`config.mk`:
```
export PLATFORM = asap7
export DESIGN_NAME = window_scheduler
export DESIGN_NICKNAME = d
export VERILOG_FILES = /design/src/rtl/cascade_pkg.sv /design/src/rtl/window_scheduler_fifo.sv /design/src/rtl/window_scheduler.sv
export SDC_FILE = /design/constraint.sdc
export NUM_CORES = 1
export LEC_CHECK = 0
export ABC_AREA = 1
export ABC_CLOCK_PERIOD_IN_PS = 490
export BUFFER_PORTS_ARGS = -buffer_cell BUFx2_ASAP7_75t_R
export CELL_PAD_IN_SITES_DETAIL_PLACEMENT = 0
export CELL_PAD_IN_SITES_GLOBAL_PLACEMENT = 1
export CORE_MARGIN = 0.5
export CORE_UTILIZATION = 35
export CORNER = WC
export CTS_CLUSTER_DIAMETER = 40
export DETAILED_ROUTE_END_ITERATION = 6
export GPL_ROUTABILITY_DRIVEN = 0
export PLACE_DENSITY = 0.76
export SLEW_MARGIN = 10
export SYNTH_ARGS = -nofsm -noshare
export SYNTH_HDL_FRONTEND = slang
export SYNTH_SLANG_ARGS = --single-unit
```
`constraint.sdc`:
```
# times in ps, capacitances in fF
create_clock -name clk -period 490 [get_ports clk]
set_clock_uncertainty 15 [all_clocks]
set_input_delay 24.5 -clock clk [delete_from_list [all_inputs] [get_ports clk]]
set_output_delay 24.5 -clock clk [all_outputs]
set_load 1 [all_outputs]
```
`src/rtl/cascade_pkg.sv`:
```
// Shared types and constants for the detection-pipeline window scheduler.
package cascade_pkg;

    localparam int PKG_IMG_W     = 45;
    localparam int PKG_IMG_H     = 45;
    localparam int PKG_SCALE_NUM = 2;

    localparam int W_X = $clog2(PKG_IMG_W);
    localparam int W_Y = $clog2(PKG_IMG_H);
    localparam int W_S = (PKG_SCALE_NUM > 1) ? $clog2(PKG_SCALE_NUM) : 1;

    typedef struct packed {
        logic [W_X-1:0] x;
        logic [W_Y-1:0] y;
        logic [W_S-1:0] scale;
    } job_t;

    typedef enum logic [1:0] {IDLE, ISSUE, DRAIN, FIN} sched_state_e;

    // dim * 4^s / 5^s with a single final integer division
    function automatic int scaled_dim(input int dim, input int s);
        int num;
        int den;
        num = dim;
        den = 1;
        for (int i = 0; i < s; i++) begin
            num = num * 4;
            den = den * 5;
        end
        return num / den;
    endfunction

    localparam int SCALED_W [PKG_SCALE_NUM] = '{scaled_dim(PKG_IMG_W, 0), scaled_dim(PKG_IMG_W, 1)};
    localparam int SCALED_H [PKG_SCALE_NUM] = '{scaled_dim(PKG_IMG_H, 0), scaled_dim(PKG_IMG_H, 1)};

endpackage

```
`src/rtl/window_scheduler_fifo.sv`:
```
// Synchronous in-flight job FIFO; the storage array is not reset, only the pointers and count.
module inflight_fifo #(
    parameter int W     = 13,
    parameter int DEPTH = 4
) (
    input  logic                       clk,
    input  logic                       rst,
    input  logic                       push,
    input  logic [W-1:0]               wdata,
    input  logic                       pop,
    output logic [W-1:0]               rdata,
    output logic                       full,
    output logic                       empty,
    output logic [$clog2(DEPTH):0]     count
);
    localparam int AW = $clog2(DEPTH);
    localparam int CW = AW + 1;

    logic [W-1:0]  mem [DEPTH];
    logic [AW-1:0] wr_ptr;
    logic [AW-1:0] rd_ptr;
    logic          push_ok;
    logic          pop_ok;

    assign full    = (count == CW'(DEPTH));
    assign empty   = (count == '0);
    assign push_ok = push && !full;
    assign pop_ok  = pop && !empty;
    assign rdata   = mem[rd_ptr];

    always_ff @(posedge clk) begin
        if (rst) begin
            wr_ptr <= '0;
            rd_ptr <= '0;
            count  <= '0;
        end else begin
            if (push_ok) wr_ptr <= wr_ptr + AW'(1);
            if (pop_ok)  rd_ptr <= rd_ptr + AW'(1);
            count <= count + CW'(push_ok) - CW'(pop_ok);
        end
    end

    always_ff @(posedge clk) begin
        if (push_ok) mem[wr_ptr] <= wdata;
    end

endmodule

```
`src/rtl/window_scheduler.sv`:
```
// Issues every (x, y, scale) window job in order and pairs each with its in-order classifier result.
module window_scheduler
    import cascade_pkg::*;
#(
    parameter int IMG_WIDTH      = 45,
    parameter int IMG_HEIGHT     = 45,
    parameter int FEATURE_WIDTH  = 25,
    parameter int FEATURE_HEIGHT = 25,
    parameter int SCALE_NUM      = 2,
    parameter int STEP           = 1,
    parameter int MAX_INFLIGHT   = 4,
    parameter int W_CNT          = 16
) (
    input  logic             clk,
    input  logic             rst,
    input  logic             start,
    output logic             busy,
    output logic             done,
    output logic             job_valid,
    input  logic             job_ready,
    output job_t             job_data,
    input  logic             result_valid,
    output logic             result_ready,
    input  logic             result_data,
    output logic             det_valid,
    input  logic             det_ready,
    output job_t             det_data,
    output logic [W_CNT-1:0] det_count,
    output logic             err_orphan
);
    localparam int CW = $clog2(MAX_INFLIGHT) + 1;

    sched_state_e   state, state_n;
    logic [W_X-1:0] x, x_n;
    logic [W_Y-1:0] y, y_n;
    logic [W_S-1:0] s, s_n;
    logic           armed;
    logic           scale_ok [SCALE_NUM];
    logic [W_X-1:0] x_last   [SCALE_NUM];
    logic [W_Y-1:0] y_last   [SCALE_NUM];

    logic           fifo_full, fifo_empty;
    logic [CW-1:0]  inflight;
    job_t           fifo_head;
    logic           job_hs, res_hs, pop, start_ok, last_scale, x_wrap, y_wrap;

    for (genvar g = 0; g < SCALE_NUM; g++) begin : g_scale
        localparam int SW = scaled_dim(IMG_WIDTH, g);
        localparam int SH = scaled_dim(IMG_HEIGHT, g);
        localparam bit OK = (SW >= FEATURE_WIDTH) && (SH >= FEATURE_HEIGHT);
        localparam int XL = OK ? SW - FEATURE_WIDTH : 0;
        localparam int YL = OK ? SH - FEATURE_HEIGHT : 0;
        assign scale_ok[g] = OK;
        assign x_last[g]   = W_X'(XL);
        assign y_last[g]   = W_Y'(YL);
    end

    assign job_data     = '{x: x, y: y, scale: s};
    assign job_hs       = job_valid && job_ready;
    assign result_ready = fifo_empty || !det_valid || det_ready;
    assign res_hs       = result_valid && result_ready;
    assign pop          = res_hs && !fifo_empty;
    assign start_ok     = (state == IDLE) && start;
    assign busy         = (state == ISSUE) || (state == DRAIN);
    assign last_scale   = (int'(s) == SCALE_NUM - 1);
    assign x_wrap       = (int'(x) + STEP) > int'(x_last[s]);
    assign y_wrap       = (int'(y) + STEP) > int'(y_last[s]);

    always_comb begin
        state_n   = state;
        x_n       = x;
        y_n       = y;
        s_n       = s;
        job_valid = 1'b0;
        done      = 1'b0;
        case (state)
            IDLE: begin
                if (start) begin
                    state_n = ISSUE;
                    x_n     = '0;
                    y_n     = '0;
                    s_n     = '0;
                end
            end
            ISSUE: begin
                if (!scale_ok[s]) begin
                    x_n = '0;
                    y_n = '0;
                    if (last_scale) state_n = DRAIN;
                    else            s_n     = s + W_S'(1);
                end else begin
                    // armed delays the first offer by one cycle after entering ISSUE
                    job_valid = armed && !fifo_full;
                    if (job_hs) begin
                        if (!x_wrap) begin
                            x_n = x + W_X'(STEP);
                        end else begin
                            x_n = '0;
                            if (!y_wrap) begin
                                y_n = y + W_Y'(STEP);
                            end else begin
                                y_n = '0;
                                if (last_scale) state_n = DRAIN;
                                else            s_n     = s + W_S'(1);
                            end
                        end
                    end
                end
            end
            DRAIN: begin
                if ((inflight == '0) && !det_valid) state_n = FIN;
            end
            FIN: begin
                done    = 1'b1;
                state_n = IDLE;
            end
            default: state_n = IDLE;
        endcase
    end

    always_ff @(posedge clk) begin
        if (rst) begin
            state <= IDLE;
            x     <= '0;
            y     <= '0;
            s     <= '0;
            armed <= 1'b0;
        end else begin
            state <= state_n;
            x     <= x_n;
            y     <= y_n;
            s     <= s_n;
            armed <= (state == ISSUE);
        end
    end

    // A result arriving with nothing in flight is consumed and flagged, never paired.
    always_ff @(posedge clk) begin
        if (rst) begin
            det_valid  <= 1'b0;
            det_data   <= '0;
            det_count  <= '0;
            err_orphan <= 1'b0;
        end else begin
            if (start_ok) begin
                det_count  <= '0;
                err_orphan <= 1'b0;
            end
            if (pop && result_data) begin
                det_valid <= 1'b1;
                det_data  <= fifo_head;
                if (det_count != '1) det_count <= det_count + 1'b1;
            end else if (det_ready) begin
                det_valid <= 1'b0;
            end
            if (res_hs && fifo_empty) err_orphan <= 1'b1;
        end
    end

    inflight_fifo #(
        .W     ($bits(job_t)),
        .DEPTH (MAX_INFLIGHT)
    ) u_fifo (
        .clk   (clk),
        .rst   (rst),
        .push  (job_hs),
        .wdata (job_data),
        .pop   (pop),
        .rdata (fifo_head),
        .full  (fifo_full),
        .empty (fifo_empty),
        .count (inflight)
    );

endmodule

```
==> run_results.csv, run 1 <==
group,metric,value,unit
yosys,synth_ff_type,"DFFHQNx1",
sta,maxSlewViolCount,0,
finish,drive_gt1_share,31.3,%
yosys,syn_area,73.2,um2
yosys,ys_ff_latch,94,
die,start_util,35.5,%
die,dieHeight,15.5,um
routing,m4_length,56,um
yosys,synth_cells,597,
global_route,grt.overflow.total,0,
cts,cts.clk_slew.worst_paths,46,ps
yosys,yosys_warnings,1,
sta,period_share,96.3,%
routing,drt-initial-drc-count,55,
placed_design,post-place-ws,15.4,ps
cts,clock_sinks,94,
routing,drc,0,
finish,regArea,27.4,um2
finish,final_cell_mix,"103 x NAND2x1, 94 x DFFHQNx1, 81 x BUFx2",
yosys,yosysUniqueCellTypes,32,
global_route,grt_max_degree,24,
global_route,grtUsageTotal,7.20,%
finish,num-fill-cells,1052,
global_route,grt_pass1_vias,4834,
yosys,synthArstFlopShare,0,%
worst_setup_path,worstSetupStartpointType,"flop",
yosys,yosys.area.top_type,"DFFHQNx1",
finish,fin_area,83.0,um2
worst_setup_path,crit_path_end_kind,"flop",
routing,m2_length,564,um
yosys,synth_area_leaders,"DFFHQNx1 37%, NAND2x1 12%, OA21x2 8.8%",
routing,wl,1.37,mm
placed_design,place_inst,753,
die,rows,53,
yosys,ys_seq_area_share,37.4,%
cts,root_buffer,"BUFx4",
outcome,outcome,"completed",
sta,period_needed,472,ps
cts,clk_latency,98,ps
finish,multiInputGateArea,39.0,um2
worst_setup_path,path_class,"flop to flop",
die,placeableCoreArea,206,um2
sta,finalSetupViolations,0,
cts,cts_max_level,3,
sta,setup_ws,18.2,ps
finish,final_cells,780,
routing,wl_m3,699,um
finish,layout.nets,677,
placed_design,placed_area,79.7,um2
yosys,synth_top_area_share,37.4,%
routing,viasPerCell,6.28,
worst_hold_path,hp-class,"input port to flop",
sta,worst_pin_slew,162,ps
global_route,grt_pass1_wl,2.25,mm
worst_setup_path,worst-path-max-fanout,7,
finish,n_antenna_cell,0,
placed_design,dpl.hpwl,1.03,mm
finish,layout_commonest_cell,"NAND2x1",
routing,wl_per_cell,1.75,um
yosys,syn_area_per_cell,0.123,um2
flow_run,maxCapViolCount,0,
power_and_ir_drop,powerDensity,6680,nW/um2
routing,dr.pass1.iters,2,
sta,relSlewSlack,49.5,%
worst_setup_path,required,553,ps
sta,hold_viol,0,
cts,cts_tree,"built",
finish,area_growth,13.4,%
routing,vias,4896,
cts,cts_buffers,9,
sta,finalSetupTns,0,ps
routing,ant_nets,0,
sta,fmax,2120,MHz
die,io_pins,55,
placed_design,numPortBuffers,50,
worst_setup_path,worstPathArrival,534,ps
power_and_ir_drop,leakage,1070,nW
power_and_ir_drop,peakVddDrop,0.00182,V
cts,clock_path_buffers,2,
die,die_area,239,um2
die,die_x,15.5,um
[stage by stage]
step | util [%] | total power, mW | hold WS (ps)
after CTS | 40.2 | 0.557 | 0.385
after global routing | 40.3 | 0.574 | 1.36
after detailed placement | 38.6 | 0.433 | 39.8
final | 40.3 | 0.555 | 4.30
after global placement | 38.6 | 0.431 | 40.1
after floorplan | - | 0.394 | 35.0
[registers in the layout, summed over array words and instances, names as in the netlist]
name / count
armed: 1
det_count: 16
det_data: 11
det_valid: 1
err_orphan: 1
last_scale: 1
state: 2
u_fifo.count: 3
u_fifo.mem: 44
u_fifo.rd_ptr: 2
u_fifo.wr_ptr: 2
x: 5
y: 5
[cells in the mapped netlist (2+ instances only)]
library cell and count:
NAND2x1 103, DFFHQNx1 94, INVx1 78, OA21x2 63, NOR2x1 53, AOI21x1 36
AO21x1 27, BUFx2 22, AND3x1 16, OAI21x1 15, AO32x1 11, NAND3x1 10
AND2x2 9, INVx2 8, XOR2x2 7, NOR2x2 6, NOR3x1 6, OR3x1 6
NAND2x2 5, BUFx3 4, AND4x1 3, BUFx6f 3, INVx3 2, INVx4 2
[worst max-delay path, stage by stage (launching register included)]
cell and delay [ps]:
DFFHQNx1 100, INVx2 30, AND3x1 62, AND2x2 47
NAND3x1 26, AOI21x1 47, BUFx3 56, NAND3x1 22
AOI21x1 18, BUFx2 27
[routing by layer]
metal / vias up / part of all wire (%) / global-route usage (%)
M7: - / 0 / 0
M4: 55 / 4.1 / 1.11
M2: 2648 / 41 / 16.0
M1: 2031 / - / -
M6: 0 / 0 / 0
M3: 162 / 51 / 15.1
M5: 0 / 3.4 / 2.62
[cell families (layout without fill, tap and decap cells)]
kind of cell,count (synthesis),count (layout),synth area share (%)
xor gates and xnor gates,8,8,1.75
AOI/OAI and AO/OA,153,153,22.1
DFF,94,94,37.4
adders and majority gates,1,1,0.279
and+or+nand+nor,220,220,29.2
buffers and inverters,120,194,9.16
other,1,4,0.0597
[what timing repair did]
item | CTS | global route
setup buffers | 0 | 1
endpoints found under the hold margin | 16 | 1
resized for setup | 0 | 3
hold buffers | 9 | 1
endpoints found under the setup margin | 0 | 5
[final timing paths]
check / startpoint / slack, ps / end / cells after the start
worst min register to register: u_fifo.mem[0][9]$_DFFE_PP_ / 82 / u_fifo.mem[0][9]$_DFFE_PP_ / 2
worst max register to register: det_count[7]$_SDFF_PP0_ / 18 / det_count[14]$_SDFF_PP0_ / 9
worst max-delay path: det_count[7]$_SDFF_PP0_ / 18 / det_count[14]$_SDFF_PP0_ / 9
worst min-delay path: result_data / 4 / det_count[12]$_SDFF_PP0_ / 5
[power breakdown]
part           leakage, nW  total (mW)  internal (mW)  switching [mW]
clock                 42.3       0.129         0.0646          0.0646
combinational          756       0.210         0.0813           0.128
sequential             267       0.215          0.205          0.0102
[layout make-up]
type | count | share of cell area, %
clock buffer | 12 | 2.30
tie | 4 | 0.211
timing repair buffer | 88 | 7.99
clock inverter | 4 | 0.685
tap | 106 | 3.72
inverter | 90 | 5.07
sequential | 94 | 33.0
multi-input combinational | 382 | 47.0
No activity file was read; power rests on OpenSTA's default activity.
==> inputs of run 2 (changes only) <==
--- a/config.mk
+++ b/config.mk
@@ -7,7 +7,7 @@
 export LEC_CHECK = 0
 export ABC_AREA = 1
 export ABC_CLOCK_PERIOD_IN_PS = 490
-export BUFFER_PORTS_ARGS = -buffer_cell BUFx2_ASAP7_75t_R
+export BUFFER_PORTS_ARGS = -buffer_cell BUFx4_ASAP7_75t_R
 export CELL_PAD_IN_SITES_DETAIL_PLACEMENT = 0
 export CELL_PAD_IN_SITES_GLOBAL_PLACEMENT = 1
 export CORE_MARGIN = 0.5
==> run 2 against run 1 <==
Via count grew 0.92%; worst hold slack gained 4.5 ps; fmax up 0.99%; worst setup slack improved by 4.6 ps; sequential share of layout area shrank 0.69 points.
==> run_results.csv, run 2 (synthesized netlist as in run 1, its figures left out) <==
group,metric,value,unit
worst_setup_path,r2r_start,"u_fifo.count[1]$_SDFF_PP0_",
routing,ant_nets,0,
finish,regMostFlops,"u_fifo.mem",
sta,setup_ws,22.9,ps
finish,drive_gt1_share,31.1,%
cts,clock_sinks,94,
cts,cts_max_level,3,
power_and_ir_drop,seq_power_share,37.5,%
finish,final_core_util,41.1,%
sta,maxSlewViolCount,0,
worst_setup_path,worstPathArrival,528,ps
sta,period_needed,467,ps
sta,fmax,2140,MHz
worst_setup_path,critPathBufInv,1,
worst_setup_path,path_class,"flop to flop",
die,rows,53,
worst_setup_path,crit_family,"simple AND/OR/NAND/NOR gates",
routing,wl_m3,709,um
worst_setup_path,crit_top_cell,"NOR2x2",
worst_setup_path,required,551,ps
worst_setup_path,critPathSlowestCell,"DFFHQNx1",
cts,cts_buffers,9,
finish,final_cell_mix,"103 x NAND2x1, 94 x DFFHQNx1, 77 x INVx1",
die,die_area,239,um2
finish,layout_commonest_cell,"NAND2x1",
worst_setup_path,crit-reg2reg-capture,"det_count[4]$_SDFF_PP0_",
sta,hold_viol,0,
finish,layout.nets,675,
finish,num-fill-cells,1040,
global_route,grt_pass1_wl,2.27,mm
worst_setup_path,rrSetupSlack,23,ps
finish,final_cells,778,
worst_hold_path,holdPathStages,4,
sta,period_share,95.3,%
finish,fin_area,84.8,um2
routing,viasPerCell,6.35,
power_and_ir_drop,peakVddDrop,0.00171,V
routing,wl,1.40,mm
routing,vias,4941,
die,dieHeight,15.5,um
global_route,grt_pass1_vias,4710,
finish,area_growth,15.9,%
worst_hold_path,hp-class,"input port to flop",
sta,rsz0062_at_grt,"yes",
routing,drc,0,
die,start_util,35.5,%
worst_setup_path,rr_worst_depth,10,
placed_design,place_inst,751,
worst_setup_path,slowest_delay,99,ps
flow_run,maxCapViolCount,0,
worst_hold_path,worst_hold_path.endpoint,"err_orphan$_SDFFE_PP0P_",
power_and_ir_drop,leakage,1160,nW
routing,drt-initial-drc-count,61,
die,io_pins,55,
die,die_x,15.5,um
routing,m4_length,68,um
finish,largest_register_ffs,44,
power_and_ir_drop,powerDensity,6740,nW/um2
placed_design,placed_area,81.2,um2
sta,finalSetupViolations,0,
cts,cts_tree,"built",
power_and_ir_drop,p_clk_share,23.8,%
cts,clk_latency,96,ps
cts,cts.clk_slew.worst_paths,42,ps
finish,top_regs,"u_fifo.mem x44, det_count x16, det_data x11",
sta,worst_pin_slew,170,ps
power_and_ir_drop,combPwrFrac,38.7,%
global_route,grt_max_degree,24,
worst_setup_path,crit_path_end_kind,"flop",
sta,holdWs,8.77,ps
worst_setup_path,worst-path-max-fanout,7,
routing,m2_length,580,um
global_route,grtUsageTotal,7.34,%
cts,clock_path_buffers,2,
routing,dr.pass1.iters,3,
global_route,grt.overflow.total,0,
outcome,outcome,"completed",
power_and_ir_drop,sw_frac_of_total,35.0,%
power_and_ir_drop,p_int,370,uW
placed_design,numPortBuffers,50,
die,placeableCoreArea,206,um2
sta,relSlewSlack,46.9,%
worst_hold_path,min_from,"result_valid",
cts,root_buffer,"BUFx4",
routing,wl_per_cell,1.80,um
worst_setup_path,cp_cell_sequence,"NAND2x2, NOR2x2, NOR2x2, NAND2x2, NOR2x2, AOI21x1, INVx3, NAND2x1, NAND2x1, NOR2x1",
worst_setup_path,worstSetupStartpointType,"flop",
power_and_ir_drop,netSwitchingPower,200,uW
placed_design,post-place-ws,9.06,ps
placed_design,dpl.hpwl,1.03,mm
finish,n_antenna_cell,0,
## run 2: power by group through the flow
| stage | Clock, mW | Combinational, mW | Sequential (mW) |
|---|---|---|---|
| floorplan | 0 | 0.170 | 0.224 |
| global placement | 0 | 0.213 | 0.224 |
| detailed placement | 0 | 0.214 | 0.224 |
| CTS | 0.138 | 0.220 | 0.215 |
| global route | 0.143 | 0.234 | 0.215 |
| finish | 0.136 | 0.221 | 0.214 |
## run 2: cell type report
cell class              instances  area [um2]  area share (%)
clock inverters                 1       0.321           0.378
flip-flops and latches         94        27.4            32.3
clock buffers                  15        2.35            2.77
tie cells                       4       0.175           0.206
inverters                      90        4.21            4.97
repair buffers                 86        8.21            9.68
multi-input cells             382        39.0            46.0
well taps                     106        3.09            3.64
## run 2: what timing repair did
| action | 4_1_cts | 5_1_grt |
|---|---|---|
| gates resized for setup | 0 | 2 |
| hold buffers | 8 | 0 |
| gates cloned | 0 | 0 |
| endpoints found under the hold margin | 20 | 0 |
| setup buffers | 2 | 1 |
| pin swaps | 0 | 1 |
| endpoints found under the setup margin | 1 | 8 |
## run 2: tightest hold or removal path, stage by stage
cell	delay, ps
BUFx2	23
BUFx4	39
AO21x1	31
AND2x2	27
## run 2: layer usage
metal  vias up  track usage (%)  share of wire [%]
M4          55             1.81                4.9
M5           0             1.93                2.9
M7           -                0                  0
M3         188             15.2                 51
M6           0                0                  0
M1        2027                -                  -
M2        2671             16.6                 41
## run 2: per-stage QoR
step | TNS, ps | total power, mW
after floorplan | 0 | 0.394
after global placement | 0 | 0.437
after detailed placement | 0 | 0.439
after CTS | 0 | 0.573
after global routing | -1.25 | 0.592
final | 0 | 0.572
## run 2: worst max path at each step
stage                                           from                      end  slack, ps  cells after the start
final                     u_fifo.count[1]$_SDFF_PP0_  det_count[4]$_SDFF_PP0_         23                     10
after global routing      u_fifo.count[1]$_SDFF_PP0_  det_count[4]$_SDFF_PP0_         -1                     10
after CTS                 u_fifo.count[1]$_SDFF_PP0_  det_count[1]$_SDFF_PP0_          5                      9
after detailed placement  u_fifo.count[1]$_SDFF_PP0_  det_count[1]$_SDFF_PP0_          9                      9
after global placement    u_fifo.count[1]$_SDFF_PP0_  det_count[1]$_SDFF_PP0_         18                      9
after floorplan           u_fifo.count[1]$_SDFF_PP0_  det_count[8]$_SDFF_PP0_          5                     10
==> inputs of run 3 (changes only) <==
--- a/config.mk
+++ b/config.mk
@@ -16,8 +16,11 @@
 export CTS_CLUSTER_DIAMETER = 40
 export DETAILED_ROUTE_END_ITERATION = 6
 export GPL_ROUTABILITY_DRIVEN = 0
-export PLACE_DENSITY = 0.76
+export GPL_TIMING_DRIVEN = 0
+export PLACE_DENSITY = 0.75
 export SLEW_MARGIN = 10
 export SYNTH_ARGS = -nofsm -noshare
 export SYNTH_HDL_FRONTEND = slang
+export SYNTH_HIERARCHICAL = 1
+export SYNTH_MINIMUM_KEEP_SIZE = 0
 export SYNTH_SLANG_ARGS = --single-unit
==> run 3 against run 2 <==
The run now ends with negative setup slack unresolved; global-route usage up 0.33 points; sequential share of layout area down 0.84 points; via count up 19%; largest cell class unchanged; count of clock-buffer cells in the layout down 3; largest power group is now registers; synthesized area up 15%; power down 8.7%.
==> run_results.csv, run 3 <==
group,metric,value,unit
outcome,outcome,"complete, but fails checks",
outcome,violations,"negative setup slack",
global_route,grt_pass1_wl,2.70,mm
finish,area_growth,16.3,%
global_route,grt.overflow.total,0,
routing,dr.pass1.iters,4,
yosys,yosys.area_share.adder,0.242,%
die,start_util,35.5,%
yosys,synth_compound_area_share,34.0,%
routing,drt-initial-drc-count,55,
worst_setup_path,worstSetupStartpointType,"flop",
sta,holdWs,9.06,ps
cts,clock_path_buffers,2,
yosys,synth_common_cells,"112 x AO21x1, 106 x DFFHQNx1, 76 x OAI21x1, 68 x INVx1, 56 x NAND2x1",
worst_setup_path,crit_path_end_kind,"flop",
sta,finalSetupViolations,25,
yosys,synth_area_leaders,"DFFHQNx1 37%, AO21x1 12%, OAI21x1 11%",
finish,layout.nets,779,
cts,cts_max_level,3,
cts,clock_sinks,106,
die,die_x,16.5,um
cts,root_buffer,"BUFx4",
sta,relSlewSlack,57.5,%
placed_design,dpl.hpwl,1.27,mm
placed_design,numPortBuffers,51,
yosys,synthArstFlopShare,0,%
global_route,grt_max_degree,18,
finish,largest_register_ffs,52,
sta,maxSlewViolCount,0,
worst_setup_path,worstPathArrival,563,ps
yosys,syn_area_per_cell,0.127,um2
yosys,synth_comb_area_leader,"compound AO/OA/AOI/OAI gates",
yosys,synth_ff_type,"DFFHQNx1",
die,die_area,273,um2
finish,regMostFlops,"u_fifo/mem",
cts,cts.clk_slew.worst_paths,47,ps
sta,setup_ws,-5.97,ps
sta,period_needed,496,ps
finish,final_cell_mix,"112 x AO21x1, 106 x DFFHQNx1, 76 x OAI21x1",
routing,wl_per_cell,1.88,um
power_and_ir_drop,peakVddDrop,0.00146,V
global_route,grtUsageTotal,7.67,%
die,rows,57,
yosys,yosys_warnings,33,
die,dieHeight,16.5,um
routing,ant_nets,0,
finish,drive_gt1_share,30.4,%
sta,finalSetupTns,-35.5,ps
die,io_pins,55,
yosys,yosysUniqueCellTypes,31,
sta,worst_pin_slew,136,ps
worst_setup_path,startpoint,"u_fifo/count[0]$_SDFF_PP0_",
power_and_ir_drop,powerDensity,5320,nW/um2
worst_setup_path,worst-path-max-fanout,3,
worst_setup_path,r2r_start,"u_fifo/count[0]$_SDFF_PP0_",
sta,rsz0062_at_grt,"yes",
routing,viasPerCell,6.59,
worst_setup_path,path_class,"flop to flop",
yosys,ys_seq_area_share,36.6,%
cts,cts_tree,"built",
yosys,synth_cells,666,
worst_hold_path,hp-class,"input port to flop",
yosys,yosys.cell_count.top_type,"AO21x1",
flow_run,maxCapViolCount,0,
sta,fmax,2020,MHz
yosys,ys_ff_latch,106,
yosys,yosys.area.top_type,"DFFHQNx1",
cts,clk_latency,99,ps
sta,period_share,101,%
yosys,synth-xor-area-share,1.92,%
worst_hold_path,min_from,"det_ready",
finish,num-fill-cells,1248,
global_route,grt_pass1_vias,5444,
yosys,yosys.area_share.simple,18.2,%
finish,n_antenna_cell,0,
die,placeableCoreArea,238,um2
cts,cts_buffers,9,
worst_setup_path,required,557,ps
sta,hold_viol,0,
finish,top_regs,"u_fifo/mem x52, det_count x16, det_data x13",
finish,layout_commonest_cell,"AO21x1",
routing,wl,1.68,mm
yosys,syn_area,84.4,um2
yosys,synth_top_area_share,36.6,%
power_and_ir_drop,leakage,1390,nW
routing,vias,5861,
routing,drc,0,
==> run 3: cell count changes after synthesis, sizes merged, moves of 3 or more <==
| cell | previous run | this run |
|---|---|---|
| OAI21 | 15 | 76 |
| AOI22 | 0 | 9 |
| AO32 | 11 | 0 |
| NAND2 | 108 | 67 |
| OA21 | 63 | 33 |
| NAND3 | 11 | 8 |
| BUF | 30 | 37 |
| NOR2 | 59 | 39 |
| AOI21 | 36 | 46 |
| AO21 | 27 | 112 |
| DFFHQN | 94 | 106 |
| INV | 90 | 84 |
| OR3 | 6 | 2 |
==> run 3: area by class of cell <==
class / instances / area [um2] / area share, %
buffer: 37 / 3.65 / 3.71
clock buffer: 12 / 1.55 / 1.57
clock inverter: 4 / 0.379 / 0.386
inverter: 84 / 3.94 / 4.01
multi-input combinational: 438 / 45.9 / 46.8
sequential: 106 / 30.9 / 31.5
tap: 114 / 3.32 / 3.39
tie: 4 / 0.175 / 0.178
timing repair buffer: 91 / 8.34 / 8.49
==> run 3: power by group <==
part           switching (mW)  total (mW)  internal, mW
Combinational          0.0888       0.159        0.0690
Clock                  0.0700       0.120        0.0504
Sequential             0.0109       0.243         0.231
==> run 3: critical path, stage by stage, from the launching register on <==
cell,delay (ps)
DFFHQNx1,101
NAND2x2,38
NOR2x1,21
INVx1,20
AND3x1,42
AND2x2,37
OAI21x1,27
XNOR2x2,52
NOR2x1,20
FAx1,84
NOR2x1,21
==> run 3: logic make-up (layout without fill, tap and decap cells) <==
| group | count (synthesis) | after routing |
|---|---|---|
| adder cells (fa/ha/maj) | 1 | 1 |
| AND/OR/NAND/NOR | 151 | 151 |
| flip-flops | 106 | 106 |
| buffers and inverters | 121 | 228 |
| XOR/XNOR | 10 | 10 |
| other | 1 | 4 |
| AO/OA/AOI/OAI | 276 | 276 |
==> run 3: what timing repair did <==
action,CTS,global route
endpoints found under the setup margin,76,69
gates resized for setup,0,6
setup buffers,18,10
pin swaps,7,7
hold endpoints to repair,18,0
hold buffers,12,0
==> run 3: layer usage <==
layer  global-route usage (%)  routed length (um)  part of all wire, %  vias up
M7                          0                   0                    0        -
M6                          0                   0                    0        0
M5                       2.08                  31                  1.8        0
M4                       1.53                  77                  4.6       37
M3                       14.8                 803                   48      183
M2                       19.1                 764                   46     3239
M1                          -                   -                    -     2402
==> run 3: final timing paths <==
| path | cells after the start | slack, ps | end |
|---|---|---|---|
| setup / recovery | 10 | -6 | u_fifo/count[1]$_SDFF_PP0_ |
| setup reg to reg | 10 | -6 | u_fifo/count[1]$_SDFF_PP0_ |
| hold / removal | 5 | 9 | det_valid$_SDFFE_PP0P_ |
| hold reg to reg | 2 | 78 | u_fifo/mem[3][6]$_DFFE_PP_ |
==> run 3: through the flow <==
| stage | power (mW) | util (%) | worst slack [ps] | instance area [um2] | cells |
|---|---|---|---|---|---|
| 3_5_place_dp | 0.407 | 39.2 | -78.1 | 93.1 | 834 |
| 5_1_grt | 0.540 | 41.3 | -21.9 | 98.2 | 890 |
| 4_1_cts | 0.523 | 40.9 | -6.68 | 97.3 | 880 |
| 2_1_floorplan | 0.384 | - | -55.5 | 84.5 | 669 |
| 6_report | 0.522 | 41.3 | -5.97 | 98.2 | 890 |
| 3_3_place_gp | 0.407 | 39.2 | -77.9 | 93.1 | 834 |
